$ cat config.mk
export PLATFORM = ihp-sg13g2
export DESIGN_NAME = mc_ctrl_fsm_flat
export DESIGN_NICKNAME = d
export VERILOG_FILES = /design/src/rtl/mc_ctrl_fsm_pkg.sv /design/src/rtl/mc_ctrl_fsm_if.sv /design/src/rtl/mc_ctrl_fsm_alu_op_decoder.sv /design/src/rtl/mc_ctrl_fsm.sv /design/src/flat_wrapper.sv
export SDC_FILE = /design/constraint.sdc
export NUM_CORES = 1
export LEC_CHECK = 0
export BUFFER_PORTS_ARGS = -buffer_cell sg13g2_buf_4
export CAP_MARGIN = 40
export CORE_MARGIN = 20
export CORE_UTILIZATION = 49
export DETAILED_ROUTE_END_ITERATION = 7
export PLACE_DENSITY = 0.82
export SETUP_SLACK_MARGIN = 0.1
export SYNTH_ARGS = -nofsm -noshare
export SYNTH_HDL_FRONTEND = slang
export SYNTH_SLANG_ARGS = --single-unit
$ cat constraint.sdc
create_clock -name clk -period 1.3 [get_ports clk]
set_input_delay 0.065 -clock clk [delete_from_list [all_inputs] [get_ports clk]]
set_output_delay 0.065 -clock clk [all_outputs]
set_load 0.05 [all_outputs]
$ cat src/rtl/mc_ctrl_fsm_pkg.sv
// Shared definitions for the multicycle RV32I control unit: ALU codes, opcodes,
// state encoding and the datapath mux select codes.
package mc_ctrl_fsm_pkg;

  // ALU operation codes, shared with the ALU
  localparam logic [5:0] ALU_ADD  = 6'd0;
  localparam logic [5:0] ALU_SUB  = 6'd1;
  localparam logic [5:0] ALU_SLL  = 6'd2;
  localparam logic [5:0] ALU_SLT  = 6'd3;
  localparam logic [5:0] ALU_SLTU = 6'd4;
  localparam logic [5:0] ALU_XOR  = 6'd5;
  localparam logic [5:0] ALU_SRL  = 6'd6;
  localparam logic [5:0] ALU_SRA  = 6'd7;
  localparam logic [5:0] ALU_OR   = 6'd8;
  localparam logic [5:0] ALU_AND  = 6'd9;
  localparam logic [5:0] ALU_EQ   = 6'd10;
  localparam logic [5:0] ALU_NE   = 6'd11;
  localparam logic [5:0] ALU_LT   = 6'd12;
  localparam logic [5:0] ALU_GE   = 6'd13;
  localparam logic [5:0] ALU_LTU  = 6'd14;
  localparam logic [5:0] ALU_GEU  = 6'd15;

  localparam logic [6:0] OPC_OP     = 7'b0110011;
  localparam logic [6:0] OPC_OPIMM  = 7'b0010011;
  localparam logic [6:0] OPC_LOAD   = 7'b0000011;
  localparam logic [6:0] OPC_STORE  = 7'b0100011;
  localparam logic [6:0] OPC_BRANCH = 7'b1100011;
  localparam logic [6:0] OPC_JAL    = 7'b1101111;
  localparam logic [6:0] OPC_JALR   = 7'b1100111;
  localparam logic [6:0] OPC_LUI    = 7'b0110111;
  localparam logic [6:0] OPC_AUIPC  = 7'b0010111;

  typedef enum logic [2:0] {
    ST_FETCH, ST_DECODE, ST_EXEC, ST_MEM, ST_WB, ST_TRAP
  } state_t;

  localparam logic [1:0] A_RS1   = 2'd0;
  localparam logic [1:0] A_PC    = 2'd1;
  localparam logic [1:0] A_OLDPC = 2'd2;
  localparam logic [1:0] A_ZERO  = 2'd3;

  localparam logic [1:0] B_RS2  = 2'd0;
  localparam logic [1:0] B_IMM  = 2'd1;
  localparam logic [1:0] B_FOUR = 2'd2;

  localparam logic [1:0] PC_ALU      = 2'd0;
  localparam logic [1:0] PC_TGT      = 2'd1;
  localparam logic [1:0] PC_ALU_LSB0 = 2'd2;

  localparam logic [1:0] WD_ALU = 2'd0;
  localparam logic [1:0] WD_MDR = 2'd1;
  localparam logic [1:0] WD_PC  = 2'd2;

  // Opcode-level legality; funct3 checks happen later in EXEC
  function automatic logic opc_known(input logic [6:0] opc);
    return opc inside {OPC_OP, OPC_OPIMM, OPC_LOAD, OPC_STORE, OPC_BRANCH,
                       OPC_JAL, OPC_JALR, OPC_LUI, OPC_AUIPC};
  endfunction

endpackage

$ cat src/rtl/mc_ctrl_fsm_if.sv
// Control/datapath bundle: instruction and status in, ALU/mux/strobe controls out.
interface mc_ctrl_fsm_if #(parameter int CNT_W = 32);
  logic [31:0]      instr;
  logic             cmp;
  logic             mem_ready;
  logic [5:0]       alu_s;
  logic [1:0]       a_sel;
  logic [1:0]       b_sel;
  logic             pc_we;
  logic [1:0]       pc_src;
  logic             ir_we;
  logic             mem_re;
  logic             mem_we;
  logic             addr_sel;
  logic             mdr_we;
  logic             rf_we;
  logic [1:0]       wd_sel;
  logic             illegal;
  logic [CNT_W-1:0] retired;

  modport master (
    input  instr, cmp, mem_ready,
    output alu_s, a_sel, b_sel, pc_we, pc_src, ir_we, mem_re, mem_we,
           addr_sel, mdr_we, rf_we, wd_sel, illegal, retired
  );

  modport slave (
    output instr, cmp, mem_ready,
    input  alu_s, a_sel, b_sel, pc_we, pc_src, ir_we, mem_re, mem_we,
           addr_sel, mdr_we, rf_we, wd_sel, illegal, retired
  );
endinterface

$ cat src/rtl/mc_ctrl_fsm_alu_op_decoder.sv
// Maps opcode/funct3/funct7[5] to an ALU operation; flags unsupported encodings.
module alu_op_decoder
  import mc_ctrl_fsm_pkg::*;
(
  input  logic [6:0] opcode,
  input  logic [2:0] funct3,
  input  logic       funct7_5,
  output logic [5:0] alu_s,
  output logic       legal
);

  always_comb begin
    alu_s = ALU_ADD;
    legal = 1'b1;
    case (opcode)
      OPC_OP, OPC_OPIMM: begin
        case (funct3)
          // the immediate form has no SUB; bit 30 there is just immediate data
          3'b000: alu_s = (opcode == OPC_OP && funct7_5) ? ALU_SUB : ALU_ADD;
          3'b001: alu_s = ALU_SLL;
          3'b010: alu_s = ALU_SLT;
          3'b011: alu_s = ALU_SLTU;
          3'b100: alu_s = ALU_XOR;
          3'b101: alu_s = funct7_5 ? ALU_SRA : ALU_SRL;
          3'b110: alu_s = ALU_OR;
          default: alu_s = ALU_AND;
        endcase
      end
      OPC_BRANCH: begin
        case (funct3)
          3'b000: alu_s = ALU_EQ;
          3'b001: alu_s = ALU_NE;
          3'b100: alu_s = ALU_LT;
          3'b101: alu_s = ALU_GE;
          3'b110: alu_s = ALU_LTU;
          3'b111: alu_s = ALU_GEU;
          default: legal = 1'b0;
        endcase
      end
      OPC_LOAD, OPC_STORE, OPC_JAL, OPC_JALR, OPC_LUI, OPC_AUIPC: ;
      default: legal = 1'b0;
    endcase
  end

endmodule

$ cat src/rtl/mc_ctrl_fsm.sv
// Multicycle RV32I control FSM: FETCH/DECODE/EXEC/MEM/WB with a sticky TRAP state
// and a retired-instruction counter.
module mc_ctrl_fsm
  import mc_ctrl_fsm_pkg::*;
#(
  parameter int CNT_W = 32
) (
  input  logic          clk,
  input  logic          reset,
  mc_ctrl_fsm_if.master bus
);

  state_t           state, nxt;
  logic [CNT_W-1:0] retired;
  logic             retire;
  logic [6:0]       opcode;
  logic [2:0]       funct3;
  logic [5:0]       dec_alu;
  logic             dec_legal;
  logic             is_load;
  logic             unused_instr;

  assign opcode       = bus.instr[6:0];
  assign funct3       = bus.instr[14:12];
  assign is_load      = (opcode == OPC_LOAD);
  assign unused_instr = ^{bus.instr[31], bus.instr[29:15], bus.instr[11:7]};

  alu_op_decoder u_dec (
    .opcode   (opcode),
    .funct3   (funct3),
    .funct7_5 (bus.instr[30]),
    .alu_s    (dec_alu),
    .legal    (dec_legal)
  );

  always_ff @(posedge clk) begin
    if (reset) begin
      state   <= ST_FETCH;
      retired <= '0;
    end else begin
      state <= nxt;
      if (retire) retired <= retired + 1'b1;
    end
  end

  always_comb begin
    nxt          = state;
    bus.alu_s    = ALU_ADD;
    bus.a_sel    = A_RS1;
    bus.b_sel    = B_RS2;
    bus.pc_we    = 1'b0;
    bus.pc_src   = PC_ALU;
    bus.ir_we    = 1'b0;
    bus.mem_re   = 1'b0;
    bus.mem_we   = 1'b0;
    bus.addr_sel = 1'b0;
    bus.mdr_we   = 1'b0;
    bus.rf_we    = 1'b0;
    bus.wd_sel   = WD_ALU;
    if (reset) begin
      nxt = ST_FETCH;
    end else begin
      case (state)
        ST_FETCH: begin
          bus.mem_re = 1'b1;
          if (bus.mem_ready) begin
            bus.ir_we = 1'b1;
            nxt       = ST_DECODE;
          end
        end
        ST_DECODE: begin
          // PC <= PC + 4 unconditionally, even for an instruction about to trap
          bus.a_sel = A_PC;
          bus.b_sel = B_FOUR;
          bus.pc_we = 1'b1;
          nxt       = opc_known(opcode) ? ST_EXEC : ST_TRAP;
        end
        ST_EXEC: begin
          nxt = ST_WB;
          case (opcode)
            OPC_OP:    bus.alu_s = dec_alu;
            OPC_OPIMM: begin
              bus.alu_s = dec_alu;
              bus.b_sel = B_IMM;
            end
            OPC_LOAD, OPC_STORE: begin
              bus.b_sel = B_IMM;
              nxt       = ST_MEM;
            end
            OPC_BRANCH: begin
              if (dec_legal) begin
                bus.alu_s  = dec_alu;
                bus.pc_we  = bus.cmp;
                bus.pc_src = PC_TGT;
                nxt        = ST_FETCH;
              end else begin
                nxt = ST_TRAP;
              end
            end
            OPC_JAL: begin
              bus.rf_we  = 1'b1;
              bus.wd_sel = WD_PC;
              bus.pc_we  = 1'b1;
              bus.pc_src = PC_TGT;
              nxt        = ST_FETCH;
            end
            OPC_JALR: begin
              // rd gets the already-incremented PC on the same edge PC is redirected
              bus.b_sel  = B_IMM;
              bus.pc_we  = 1'b1;
              bus.pc_src = PC_ALU_LSB0;
              bus.rf_we  = 1'b1;
              bus.wd_sel = WD_PC;
              nxt        = ST_FETCH;
            end
            OPC_LUI: begin
              bus.a_sel = A_ZERO;
              bus.b_sel = B_IMM;
            end
            OPC_AUIPC: begin
              bus.a_sel = A_OLDPC;
              bus.b_sel = B_IMM;
            end
            default: nxt = ST_TRAP;
          endcase
        end
        ST_MEM: begin
          bus.addr_sel = 1'b1;
          bus.mem_re   = is_load;
          bus.mem_we   = !is_load;
          if (bus.mem_ready) begin
            bus.mdr_we = is_load;
            nxt        = is_load ? ST_WB : ST_FETCH;
          end
        end
        ST_WB: begin
          bus.rf_we  = 1'b1;
          bus.wd_sel = is_load ? WD_MDR : WD_ALU;
          nxt        = ST_FETCH;
        end
        ST_TRAP: nxt = ST_TRAP;
        default: nxt = ST_FETCH;
      endcase
    end
    retire = !reset && (nxt == ST_FETCH) && (state inside {ST_EXEC, ST_MEM, ST_WB});
  end

  assign bus.illegal = (state == ST_TRAP);
  assign bus.retired = retired;

endmodule

$ cat src/flat_wrapper.sv
// flat-port wrapper written by rule: the top's interface ports become plain ports
module mc_ctrl_fsm_flat import mc_ctrl_fsm_pkg::*;
#(
  parameter int CNT_W = 32
)
  (clk, reset, bus_instr, bus_cmp, bus_mem_ready, bus_alu_s, bus_a_sel, bus_b_sel, bus_pc_we, bus_pc_src, bus_ir_we, bus_mem_re, bus_mem_we, bus_addr_sel, bus_mdr_we, bus_rf_we, bus_wd_sel, bus_illegal, bus_retired);
  mc_ctrl_fsm_if #(.CNT_W(CNT_W)) bus_i ();
  input  logic clk;
  input  logic reset;
  input wire logic [$bits(bus_i.instr)-1:0] bus_instr;
  input wire logic [$bits(bus_i.cmp)-1:0] bus_cmp;
  input wire logic [$bits(bus_i.mem_ready)-1:0] bus_mem_ready;
  output wire logic [$bits(bus_i.alu_s)-1:0] bus_alu_s;
  output wire logic [$bits(bus_i.a_sel)-1:0] bus_a_sel;
  output wire logic [$bits(bus_i.b_sel)-1:0] bus_b_sel;
  output wire logic [$bits(bus_i.pc_we)-1:0] bus_pc_we;
  output wire logic [$bits(bus_i.pc_src)-1:0] bus_pc_src;
  output wire logic [$bits(bus_i.ir_we)-1:0] bus_ir_we;
  output wire logic [$bits(bus_i.mem_re)-1:0] bus_mem_re;
  output wire logic [$bits(bus_i.mem_we)-1:0] bus_mem_we;
  output wire logic [$bits(bus_i.addr_sel)-1:0] bus_addr_sel;
  output wire logic [$bits(bus_i.mdr_we)-1:0] bus_mdr_we;
  output wire logic [$bits(bus_i.rf_we)-1:0] bus_rf_we;
  output wire logic [$bits(bus_i.wd_sel)-1:0] bus_wd_sel;
  output wire logic [$bits(bus_i.illegal)-1:0] bus_illegal;
  output wire logic [$bits(bus_i.retired)-1:0] bus_retired;
  assign bus_i.instr = bus_instr;
  assign bus_i.cmp = bus_cmp;
  assign bus_i.mem_ready = bus_mem_ready;
  assign bus_alu_s = bus_i.alu_s;
  assign bus_a_sel = bus_i.a_sel;
  assign bus_b_sel = bus_i.b_sel;
  assign bus_pc_we = bus_i.pc_we;
  assign bus_pc_src = bus_i.pc_src;
  assign bus_ir_we = bus_i.ir_we;
  assign bus_mem_re = bus_i.mem_re;
  assign bus_mem_we = bus_i.mem_we;
  assign bus_addr_sel = bus_i.addr_sel;
  assign bus_mdr_we = bus_i.mdr_we;
  assign bus_rf_we = bus_i.rf_we;
  assign bus_wd_sel = bus_i.wd_sel;
  assign bus_illegal = bus_i.illegal;
  assign bus_retired = bus_i.retired;
  mc_ctrl_fsm #(.CNT_W(CNT_W)) u_core (.clk(clk), .reset(reset), .bus(bus_i));
endmodule
==> results summary, run 1 <==
The average cell area after synthesis came out at 14.7 um2. The flip-flop and latch count after synthesis is 35. The net count of the finished layout is 579.

The number of tap cells added at floorplan is 0. The top flip-flop cell by instance count after synthesis is sg13g2_dfrbpq_1. In this run, the number of DRC markers left after iteration 0 of detailed routing was 222. The die is 142 um tall. The final hold violation count is 0. The fraction of layout cells with a size suffix above 1 is 34.3%. The count of hold-fix buffers inserted at cts came out at 0.

The effective utilization at floorplan came out at 50.9%. The overall routing resource usage is 8.24%. The die footprint came out at 20100 um2. Using the TritonRoute via totals, the vias-per-cell ratio works out to 5.63. The total standard cell area after synthesis is 5070 um2.

The clock passes through at most 2 buffers. The global-route wire length before repair came out at 18700 um. The multiplexer share of the synthesized area is 11.1%.

Setup repair after global routing could not meet its margin everywhere. The number of antenna diodes in the final layout is 0. The length of the first detailed-routing pass in iterations came out at 4.

The number of global-route vias before repair is 2925. The worst slew margin relative to its limit is 85.5%. The standard cell core area is 9950 um2. The checks that failed: negative setup slack. After synthesis, the largest family of logic cells by area is simple AND/OR/NAND/NOR gates.

The number of antenna violations at the first check in global routing came out at 0. The final-layout worst hold slack is 0.0488 ns. The worst min-delay path category is in -> reg.

The number of maximum-capacitance constraint violations came out at 0. The critical-path maximum fanout is 7. The area taken by flip-flops and latches came out at 1760 um2.

The worst setup path is of the reg -> reg kind. The tree built by TritonCTS fans out to 35 sinks. The run finished, with violations left. The max-fanout violation count came to 0. The die extent in x came out at 142 um.

The transition time at the pin with the least slew margin is 0.364 ns. The residual antenna-violating net count after detailed routing is 0. The power per cell area came out at 317 nW/um2. Summed over its instances, the top area cell type makes up 33.8% of the synthesized netlist area. Summing all multi-input logic gate instances after layout gives 3060 um2.

After Yosys synthesis, and, or, nand and nor cells account for 40.9% of the synthesized area. The highest cell delay on the worst timing path came out at 0.20 ns. The data arrival at the endpoint of the critical path came out at 1.54 ns. Dividing the detail-routed wire length by the instance count gives 23.5 um. Static timing analysis puts the maximum clock frequency at 707 MHz. The synthesized instance count is 346.

The filler cell count in the final layout is 408. The maximum number of pins on one net before global-route repair is 9. The detailed-route DRC error count came out at 0.

The share of the cycle needed by the critical path after routing is 109%. Clock tree synthesis selected as its root buffer the cell sg13g2_buf_4. Walking the worst path, the cells encountered are and4_1, nand3_1, nor2b_1, buf_4, buf_2, nand3_1, nor4_2, mux2_1. After clock tree synthesis, the clock-pin slew on the worst setup and hold paths is 0.05 ns. The count of endpoints failing setup in the final report is 21. STA classifies the critical path endpoint as a flip-flop. The number of slew-limit violations in the final report came out at 0.

The worst clock skew is 0.00728 ns. The number of input and output port buffers inserted is 66. The worst supply voltage drop on vdd came out at 5.06 mV. The cell type contributing the most total cell area after synthesis is sg13g2_dfrbpq_1. The number of warnings printed during yosys synthesis is 1.

Summed over all layers, the global routing overflow is 0. The number of standard-cell rows in the floorplan came out at 26. The shortest period the worst path allows is 1.42 ns. TritonCTS built the clock tree. The total via count after detailed routing is 3086. After synthesis, the cell types taking the most area are sg13g2_dfrbpq_1 (34%), sg13g2_mux2_1 (11%), sg13g2_nor4_2 (7.3%). The total length of routed wires is 12900 um.

The share of the yosys chip area belonging to registers came out at 33.8%. Counting stages on the worst path, the most repeated cell is sg13g2_nand3_1. The static leakage is 214 nW.

In this run the count of I/O pins placed on the die edge is 90. The type of element launching the critical path is a flip-flop. The level count of the clock H-tree came out at 3. The required time of the critical path came out at 1.42 ns. The clock latency on the worst-skew pair is 0.23 ns. The synthesized netlist devotes 4.97% of its cell area to compound gates. The xor/xnor share of the synthesized area is 0.286%.

The setup TNS came out at -1.11 ns. The slowest stage of the critical path is the sg13g2_and4_1 cell. At the end of routability-driven placement, the weighted congestion stood at 0.501. Compared with the post-synthesis result, the final layout area differs by 50.1%. In this run, distinct cell masters in the synthesized netlist total 33. The worst setup margin is -0.115 ns. The post-DP HPWL came out at 9600 um.

The number of buffers created by CTS is 9.
## metal layers
layer,vias up,track usage (%),routed length (um)
Metal2,1387,23.0,7530
Metal5,-,0,0
Metal4,0,0.0943,552
Metal3,114,11.3,4780
Metal1,1585,-,-
## metrics by stage
stage               area (um2)  util (%)  setup slack, ns  instances  total power [mW]
global placement          6750      67.8          -0.0194        500              1.76
floorplan                 5530         -          -0.0843        381              1.68
detailed placement        6750      67.8          -0.0550        500              1.77
global route              7610      76.5           -0.203        548              2.48
finish                    7610      76.5           -0.115        548              2.41
CTS                       7270      73.0          -0.0532        529              2.38
## what timing repair did
action	in CTS	in global routing
setup endpoints to repair	43	43
setup buffers	13	19
pin swaps	21	30
resized for setup	33	32
## cells in the final DEF (no fill, tap or decap), types with 3 or more instances in the layout
cell,synthesis,layout
sg13g2_nor3_2,0,6
sg13g2_buf_4,1,72
sg13g2_buf_2,6,16
sg13g2_buf_16,2,3
sg13g2_nor4_2,17,23
sg13g2_nor2b_1,28,26
sg13g2_nand3b_1,3,3
sg13g2_and4_1,6,6
sg13g2_tiehi,1,35
sg13g2_buf_1,13,74
sg13g2_nand4_1,10,10
sg13g2_inv_1,21,25
sg13g2_nand2_1,21,19
sg13g2_nand2b_1,5,5
sg13g2_or2_1,4,4
sg13g2_mux2_1,31,31
sg13g2_dfrbpq_1,35,9
sg13g2_o21ai_1,12,12
sg13g2_and3_1,5,4
sg13g2_dfrbpq_2,0,26
sg13g2_nand3_1,27,27
sg13g2_a21oi_1,6,5
sg13g2_and2_1,12,8
sg13g2_and2_2,0,4
sg13g2_nor2_1,47,43
sg13g2_buf_8,3,22
sg13g2_nor2_2,3,7
## cells in the mapped netlist (all sizes together) (4+ instances only)
cell type	instances
nand2b	5
nor2	50
o21ai	12
nor3	8
nor2b	28
and4	6
nor4	24
buf	25
or2	4
nand2	21
dfrbpq	35
inv	21
nand3	27
mux2	31
and3	5
a21oi	6
and2	12
nand4	10
## logic make-up after synthesis
kind of cell           Yosys count
AND/OR/NAND/NOR                206
XOR/XNOR                         1
multiplexers                    31
buffers and inverters           46
AO/OA/AOI/OAI                   25
flip-flops                      35
other                            2
## where the power goes
group / internal (mW) / switching [mW] / total, mW
Clock: 0.282 / 0.279 / 0.562
Combinational: 0.170 / 0.202 / 0.372
Sequential: 1.47 / 0.00614 / 1.48
## path summary, 6_finish.rpt
| kind | start | end | slack, ns | depth (start not counted) |
|---|---|---|---|---|
| setup reg to reg | u_core.bus.retired[8] | u_core.bus.retired[19] | -0.12 | 8 |
| hold reg to reg | u_core.bus.retired[31] | u_core.bus.retired[31] | 0.38 | 2 |
| setup / recovery | u_core.bus.retired[8] | u_core.bus.retired[19] | -0.12 | 8 |
| hold / removal | bus_instr[4] | u_core.state[2] | 0.05 | 3 |
## critical path, delay by kind of cell (launching register included)
kind          cells  cell delay, ns
mux               1            0.19
simple gates      5            0.69
buf+inv           2            0.23
flops             1            0.19
## state kept, by name, summed over array words and instances, names as in the netlist
name and flops:
u_core.bus.retired 32, u_core.state 3
## cell type report
type | count | share of cell area [%]
clock inverters | 5 | 0.358
repair buffers | 176 | 29.4
clock buffers | 11 | 1.91
tie cells | 37 | 3.53
multi-input cells | 263 | 40.1
inverters | 21 | 1.53
flip-flops and latches | 35 | 23.1
(Power assumes the default switching activity.)
==> run 2: changes to the inputs <==
--- a/config.mk
+++ b/config.mk
@@ -7,11 +7,12 @@
 export LEC_CHECK = 0
 export BUFFER_PORTS_ARGS = -buffer_cell sg13g2_buf_4
 export CAP_MARGIN = 40
-export CORE_MARGIN = 20
-export CORE_UTILIZATION = 49
+export CORE_MARGIN = 35
+export CORE_UTILIZATION = 30
 export DETAILED_ROUTE_END_ITERATION = 7
-export PLACE_DENSITY = 0.82
+export PLACE_DENSITY = 0.56
 export SETUP_SLACK_MARGIN = 0.1
 export SYNTH_ARGS = -nofsm -noshare
 export SYNTH_HDL_FRONTEND = slang
+export SYNTH_HIERARCHICAL = 1
 export SYNTH_SLANG_ARGS = --single-unit
==> run 2 against run 1 <==
Against the previous run:
- the flow still finishes with violations (negative setup slack)
- core utilization fell by 27 points
- combinational power fell by 25%
- fmax fell by 0.15%
- count of clock-buffer cells in the layout did not move
- setup slack got worse by 0.0022 ns
- clock power rose by 2%
- clock skew rose by 0.0034 ns
- worst hold slack improved by 0.076 ns
- critical path type is now in -> reg
- largest cell class unchanged
- largest power group unchanged
- highest routed layer unchanged
==> results summary, run 2 <==
The average cell area after synthesis came to 14.2 um2 (-2.8%). The overall routing resource usage is 4.35% (-3.9 points). Setup repair after global routing could not meet its margin everywhere. The fraction of layout cells with a size suffix above 1 is 30.8% (-3.5 points). The power per cell area was 292 nW/um2 (-7.7%). The number of slew-limit violations in the final report was 0 (unchanged). The cell that appears most often on the critical path is sg13g2_buf_8. The total length of routed wires came out at 13200 um (+2.5%). On the critical path the largest part of the delay comes from simple AND/OR/NAND/NOR gates.

The number of warnings printed during yosys synthesis is 5 (+4). The number of antenna violations at the first check in global routing came out at 0 (unchanged). The final-layout worst hold slack came out at 0.125 ns (+0.0763 ns). The number of input and output port buffers inserted came out at 66 (unchanged). The synthesized instance count was 344 (-0.58%). The clock-pin slew on the worst setup and hold paths came out at 0.04 ns (about the same). The number of ports placed on the die boundary came to 90 (unchanged). The pre-CTS setup slack is -0.275 ns (-0.220 ns). The number of nets in the finished design was 609 (+5.2%). The count of routing violations after the opening detailed-route iteration came to 131 (-41%). The tree is rooted in a sg13g2_buf_4. The max-fanout violation count came out at 0 (unchanged). The global-route wire length before repair is 19800 um (+5.8%).

The detailed-route DRC error count came to 0 (unchanged). The level count of the clock H-tree came out at 3 (unchanged). The data arrival at the endpoint of the critical path is 1.52 ns (-0.02 ns). By area the synthesized netlist is led by sg13g2_dfrbpq_1 (35%), sg13g2_mux2_1 (7.4%), sg13g2_nor2_1 (5.8%). The total via count after detailed routing was 3061 (-0.81%).

The switching part of the total power came out at 19.4% (-0.79 points). The transition time at the pin with the least slew margin is 0.276 ns (-0.0883 ns). The clock latency on the worst-skew pair was 0.23 ns (about the same). The area growth from synthesis to final layout is 61.9%.

The slowest stage of the critical path is the sg13g2_a221oi_1 cell. The average via count per standard cell is 5.30 (-6.0%). The share of the yosys chip area belonging to registers is 35.0% (+1.2 points).

The static leakage came out at 559 nW (+160%). The cell type contributing the most total cell area after synthesis is sg13g2_dfrbpq_1. Among all flip-flop cells after synthesis, the most frequent one is sg13g2_dfrbpq_1.

The utilization of the core after routing came out at 49.8% (-27 points). The number of standard-cell rows in the floorplan was 33 (+27%). The kind of end point of the critical path is a flip-flop. The path class of the tightest hold or removal check is in -> reg. The number of tap cells added at floorplan is 0 (unchanged).

The sequential fraction of design power came to 63.3% (+2.0 points). The antenna cell count is 0 (unchanged). The number of maximum-capacitance constraint violations came to 0 (unchanged). The worst clock skew was 0.0107 ns (+0.00341 ns).

The weighted congestion reported at the end of routability-driven placement is 0.530 (+5.7%). The highest cell delay on the worst timing path is 0.19 ns (about the same). The switching power summed over all nets came out at 0.450 mW (-7.6%). The post-DP HPWL was 10100 um (+5.7%). The cell internal power dissipation is 1.87 mW (-2.9%). The worst setup margin is -0.117 ns (-0.00216 ns). The checks that failed: negative setup slack. The die extent in x came out at 198 um (+40%).

The clock network power share is 24.6% (+1.3 points). The required time of the critical path came out at 1.41 ns (about the same). sg13g2_nor2_1 is the most common cell in the netlist. TritonCTS built the clock tree. The effective utilization at floorplan is 30.8% (-20 points). The maximum number of pins on one net before global-route repair is 9 (unchanged).

The die footprint came out at 39100 um2 (+95%). The final routed wire length divided by cell count came out at 22.8 um (-2.8%). The chip height is 198 um (+40%).

The final hold violation count is 0 (unchanged). The number of buffers created by CTS is 9 (unchanged). The flip-flop and latch count after synthesis came to 35 (unchanged). The distinct cell type count of the synthesized netlist came out at 35 (+6.1%).

The share of the cycle needed by the critical path after routing came to 109% (+0.17 points). The number of buffers on the longest clock path is 2 (unchanged). Counting flops per register, the top entry is u_core/bus.retired. The maximum operating frequency came out at 705 MHz (-0.15%).

The number of flip-flops under the largest register name came out at 32 (unchanged). The largest registers in the layout are u_core/bus.retired: 32 flops, u_core/state: 3 flops. The count of endpoints failing setup in the final report is 37 (+76%). The share of the synthesized area in the top cell type came out at 35.0% (+1.2 points). The area taken by flip-flops and latches was 1730 um2 (-1.9%). The critical-path maximum fanout is 8 (+1). The combinational share of power came out at 12.1% (-3.3 points). The top cell types in the final layout, fill and taps aside, are sg13g2_buf_1 (103), sg13g2_buf_4 (64), sg13g2_nor2_1 (37). The aggregate global routing overflow is 0 (unchanged). Counting instances in the post-synthesis netlist gives the leading cell types as sg13g2_nor2_1 (39), sg13g2_dfrbpq_1 (35), sg13g2_o21ai_1 (23), sg13g2_a21oi_1 (22), sg13g2_inv_1 (22).

The combined area of the multi-input logic cells is 3040 um2 (-0.59%). The shortest period the worst path allows came to 1.42 ns (+0.00216 ns). The number of buffer and inverter stages on the critical path is 5 (+3). The total standard cell area after synthesis came out at 4900 um2 (-3.4%). The critical path is of the in -> reg type.

The worst supply voltage drop on vdd is 4.78 mV (-5.6%). Leaving out fill and tap cells, the most frequent cell in the layout is sg13g2_buf_1. The standard cell core area came out at 15900 um2 (+60%). The signal on the critical path passes through buf_16, nand3b_1, buf_1, inv_1, a22oi_1, o21ai_1, nor3_2, a221oi_1, nor2_1, buf_8, buf_8, nor4_2, mux2_1. The filler cell count in the final layout came out at 942 (+130%). The worst slew margin relative to its limit is 89.0% (+3.5 points). The residual antenna-violating net count after detailed routing came out at 0 (unchanged). The flow ran to the end, but the final reports show violations. The length of the first detailed-routing pass in iterations is 4 (unchanged). The number of global-route vias before repair is 3051 (+4.3%). The type of element launching the critical path is a primary input. The number of sinks handled by clock tree synthesis came to 35 (unchanged).
## run 2: changes by cell type in the layout (fill, tap and decap cells not counted), sizes merged, moves of 9 or more
cell   change
buf       +28
nor3      +17
a21oi     +16
nand3     -14
or3       +12
mux2      -11
nor2      -11
o21ai     +11
nor4       -9
## run 2: routing by layer
layer   wire length [um]  part of all wire [%]  vias to the layer above  GRT usage [%]
Metal1                 -                     -                     1670              -
Metal2              7360                    56                     1344           11.1
Metal3              5620                    43                       47           6.76
Metal4               213                   1.6                        0              0
Metal5                 0                     0                        -              0
## run 2: final cells by class
type	instances	area share, %
Clock buffer	11	1.83
Clock inverter	5	0.343
Inverter	22	1.69
Multi-Input combinational cell	264	38.3
Sequential cell	35	21.8
Tie cell	37	3.39
Timing Repair Buffer	204	32.7
## run 2: final timing paths
path	from	endpoint	slack, ns	depth (start not counted)
setup / recovery	bus_instr[4]	u_core/bus.retired[30]	-0.12	13
hold / removal	reset	u_core/state[0]	0.13	3
setup reg to reg	u_core/bus.retired[2]	u_core/bus.retired[31]	-0.09	8
hold reg to reg	u_core/bus.retired[10]	u_core/bus.retired[10]	0.34	2
## run 2: power by group through the flow
stage	clock network [mW]	registers (mW)	logic [mW]
5_1_grt	0.653	1.46	0.304
4_1_cts	0.593	1.47	0.255
3_3_place_gp	0	1.49	0.233
3_5_place_dp	0	1.49	0.236
6_report	0.571	1.47	0.279
2_1_floorplan	0	1.49	0.122
## run 2: kinds of logic after synthesis
group           after synthesis  share of synthesized area (%)
simple gates                192                           40.7
compound gates               52                           10.0
other cells                   2                          0.296
buf+inv                      43                           6.63
mux                          20                           7.41
flops                        35                           35.0
## run 2: through the flow
stage	instance area [um2]	cells	total power, mW	setup TNS, ns
4_1_cts	7440	560	2.32	-0.120
6_report	7930	578	2.32	-2.29
3_5_place_dp	6790	519	1.72	-7.24
5_1_grt	7930	578	2.42	-5.00
3_3_place_gp	6790	519	1.72	-6.88
2_1_floorplan	5240	379	1.61	-3.33
## run 2: repair_timing
item | CTS | global route
gates resized for setup | 42 | 46
endpoints found under the hold margin | 0 | 0
setup endpoints to repair | 44 | 50
setup buffers | 25 | 18
pin swaps | 27 | 42
hold buffers | 0 | 0
## run 2: worst reg2reg max path: cells and delay by family (launching register included)
family / cells / stage delay (ns)
buf+inv: 2 / 0.23
flops: 1 / 0.19
simple gates: 5 / 0.67
mux: 1 / 0.19
==> run 3: changes to the inputs <==
--- a/config.mk
+++ b/config.mk
@@ -5,12 +5,14 @@
 export SDC_FILE = /design/constraint.sdc
 export NUM_CORES = 1
 export LEC_CHECK = 0
+export ABC_AREA = 0
+export ABC_CLOCK_PERIOD_IN_PS = 1300
 export BUFFER_PORTS_ARGS = -buffer_cell sg13g2_buf_4
 export CAP_MARGIN = 40
 export CORE_MARGIN = 35
 export CORE_UTILIZATION = 30
 export DETAILED_ROUTE_END_ITERATION = 7
-export PLACE_DENSITY = 0.56
+export PLACE_DENSITY = 0.63
 export SETUP_SLACK_MARGIN = 0.1
 export SYNTH_ARGS = -nofsm -noshare
 export SYNTH_HDL_FRONTEND = slang
==> run 3 against run 2 <==
Against the previous run:
- the run still ends with negative setup slack unresolved
- first-iteration DRC count rose by 2.3%
- clock power is 7.5% lower
- setup slack improved by 0.0052 ns
- fmax rose by 0.37%
- via count grew 2.1%
- flip-flop and latch count did not move
- register-to-register slack worse by 0.02 ns
- core utilization fell by 0.20 points
- clock skew decreased by 0.0078 ns
- sequential share of layout area grew 0.067 points
- critical path type is now reg -> reg
- critical endpoint is now u_core/bus.retired[19]
==> results summary, run 3 (same netlist as run 2, synthesis figures left out) <==
The clock-pin slew on the worst setup and hold paths is 0.04 ns (about the same). The critical-path maximum fanout is 8 (unchanged). The power per cell area came out at 291 nW/um2 (-0.47%). The detailed-route DRC error count is 0 (unchanged). The total via count after detailed routing was 3124 (+2.1%).

The checks that failed: negative setup slack. The routed length on Metal4 came out at 391 um (+84%). The average via count per standard cell came out at 5.34 (+0.84%). The antenna cell count was 0 (unchanged). The post-DP HPWL is 10500 um (+3.1%).

The share of the cycle needed by the critical path after routing is 109% (-0.40 points). The number of buffers created by CTS came out at 9 (unchanged). The number of flip-flops under the largest register name is 32 (unchanged). The number of antenna violations at the first check in global routing came out at 0 (unchanged). The effective utilization at floorplan came out at 30.8% (unchanged). The filler cell count in the final layout was 950 (+0.85%). The area taken by flip-flops and latches is 1730 um2 (-0.10%). The required time of the critical path was 1.41 ns (about the same). The final non-filler cell total was 585 (+1.2%). The die extent in x came out at 198 um (unchanged). The total length of routed wires is 13400 um (+1.4%). The number of standard-cell rows in the floorplan came to 33 (unchanged).

The number of buffers on the longest clock path came out at 2 (unchanged). The routed length on Metal3 came out at 5880 um (+4.8%). The data arrival at the endpoint of the critical path is 1.52 ns (about the same). The worst supply voltage drop on vdd came out at 3.39 mV (-29%). The final routed wire length divided by cell count came out at 22.9 um (+0.18%). The fraction of layout cells with a size suffix above 1 is 30.6% (-0.20 points). Setup repair after global routing could not meet its margin everywhere. The standard cell core area is 15900 um2 (unchanged). The chip height came out at 198 um (unchanged). The number of nets in the finished design is 618 (+1.5%). The worst clock skew came out at 0.00289 ns (-0.00779 ns). The shortest period the worst path allows is 1.41 ns (-0.00520 ns). The post-layout instance area came out at 7900 um2 (-0.41%). The type of element launching the critical path is a flip-flop.

The most frequent standard cell in the layout excluding fill and tap cells is sg13g2_buf_1. The worst setup margin came to -0.112 ns (+0.00520 ns). The number of slew-limit violations in the final report is 0 (unchanged). The endpoint identified for the worst register-to-register timing path is u_core/bus.retired[19].

The area of placed instances is 6850 um2 (+0.80%). The level count of the clock H-tree came out at 3 (unchanged). The path with the worst hold slack has its endpoint at u_core/state[1]. More flip-flops sit in one register than any other, and that register is u_core/bus.retired.

The weighted congestion reported at the end of routability-driven placement is 0.529 (-0.25%). The setup TNS came out at -2.42 ns (-0.130 ns). The depth of the worst register-to-register path was 8 (unchanged). The transition time at the pin with the least slew margin is 0.251 ns (-0.0250 ns). The count of hold-fix buffers inserted at cts came out at 0 (unchanged).

The clock latency on the worst-skew pair came out at 0.22 ns (about the same). The count of routing violations after the opening detailed-route iteration is 134 (+2.3%). The residual antenna-violating net count after detailed routing is 0 (unchanged). The flow ran to the end, but the final reports show violations.

The max-fanout violation count came out at 0 (unchanged). The number of input and output port buffers inserted is 66 (unchanged). The final-layout worst hold slack came out at 0.147 ns (+0.0215 ns). The power after layout came to 2.30 mW (-0.88%).

The overall routing resource usage is 4.39% (+0.039 points). The setup slack of the most critical reg-to-reg path is -0.11 ns (-0.02 ns). The number of maximum-capacitance constraint violations is 0 (unchanged).

The number of tap cells added at floorplan was 0 (unchanged). The number of ports placed on the die boundary is 90 (unchanged). The aggregate global routing overflow was 0 (unchanged). The wire length the detailed router placed on Metal2 is 7100 um (-3.5%).

The length of the first detailed-routing pass in iterations came out at 4 (unchanged). The number of global-route vias before repair was 3024 (-0.88%). The maximum operating frequency is 708 MHz (+0.37%). TritonCTS built the clock tree.

The highest cell delay on the worst timing path was 0.19 ns (about the same). The startpoint identified for the worst hold timing path is reset. In the layout the commonest cells are sg13g2_buf_1 (112), sg13g2_buf_4 (62), sg13g2_nor2_1 (37). The die footprint came out at 39100 um2 (unchanged). The worst setup path category is reg -> reg. The combined area of the multi-input logic cells came out at 3050 um2 (+0.36%). The area growth from synthesis to final layout is 61.3%. The cell sitting at the root of the clock tree is a sg13g2_buf_4. The number of placed cells counting well taps came to 524 (+0.96%). The count of endpoints failing setup in the final report was 40 (+8.1%).

The kind of end point of the critical path is a flip-flop. The number of cells on the worst hold path came out at 3 (unchanged). The static leakage is 559 nW (about the same). The maximum number of pins on one net before global-route repair is 9 (unchanged). The final hold violation count is 0 (unchanged). The min-delay analysis places its worst path in the category in -> reg. The global-route wire length before repair came out at 19800 um (+0.18%). The startpoint identified for the worst register-to-register timing path is u_core/bus.retired[1].

The slowest cell on the critical path is sg13g2_dfrbpq_2. The worst slew margin relative to its limit is 90.0% (+1.0 points). The largest registers in the layout are u_core/bus.retired: 32 flops, u_core/state: 3 flops. The critical path goes through and2_2, and3_1, and4_1, nand4_1, buf_8, buf_16, nor4_2, mux2_1. The number of sinks handled by clock tree synthesis was 35 (unchanged).
[run 3: changes by cell type in the layout (fill, tap and decap cells not counted), moves of 2 or more]
| cell | previous run | this run |
|---|---|---|
| sg13g2_buf_1 | 103 | 112 |
| sg13g2_buf_16 | 4 | 2 |
| sg13g2_buf_2 | 11 | 13 |
| sg13g2_buf_4 | 64 | 62 |
[run 3: how the worst max path moves through the flow]
stage                               start                      to  cells after the start
finish              u_core/bus.retired[1]  u_core/bus.retired[19]                      8
detailed placement           bus_instr[4]  u_core/bus.retired[19]                     12
floorplan           u_core/bus.retired[1]  u_core/bus.retired[31]                      7
global placement             bus_instr[4]  u_core/bus.retired[19]                     12
CTS                 u_core/bus.retired[2]  u_core/bus.retired[19]                      8
global route              u_core/state[1]  u_core/bus.retired[18]                      9
[run 3: per-layer routing]
| metal | track usage [%] | share of wire [%] | up-vias |
|---|---|---|---|
| Metal5 | 0 | 0 | - |
| Metal4 | 0 | 2.9 | 0 |
| Metal3 | 7.14 | 44 | 75 |
| Metal2 | 10.8 | 53 | 1360 |
| Metal1 | - | - | 1689 |
[run 3: what timing repair did]
item / CTS / global route
setup buffers: 27 / 20
pin swaps: 31 / 26
gates resized for setup: 46 / 36
cloned: 0 / 0
setup endpoints to repair: 45 / 51
[run 3: critical path: cells and delay by family, from the launching register on]
family | cells | cell delay, ns
DFF | 1 | 0.19
buffers and inverters | 2 | 0.21
muxes | 1 | 0.19
and+or+nand+nor | 5 | 0.71
[run 3: area by class of cell]
class | count | area share, %
Timing Repair Buffer | 213 | 32.5
Sequential cell | 35 | 21.9
Clock buffer | 9 | 1.65
Inverter | 22 | 1.63
Multi-Input combinational cell | 264 | 38.6
Tie cell | 37 | 3.40
Clock inverter | 5 | 0.345
[run 3: power breakdown]
part | internal (mW) | switching [mW] | total (mW)
sequential | 1.46 | 0.00399 | 1.47
combinational | 0.135 | 0.167 | 0.301
clock | 0.265 | 0.263 | 0.528
[run 3: stage by stage]
stage / util [%] / setup WS, ns
2_1_floorplan: - / -0.181
3_3_place_gp: 43.0 / -0.247
3_5_place_dp: 43.0 / -0.307
4_1_cts: 47.3 / -0.0753
5_1_grt: 49.6 / -0.197
6_report: 49.6 / -0.112
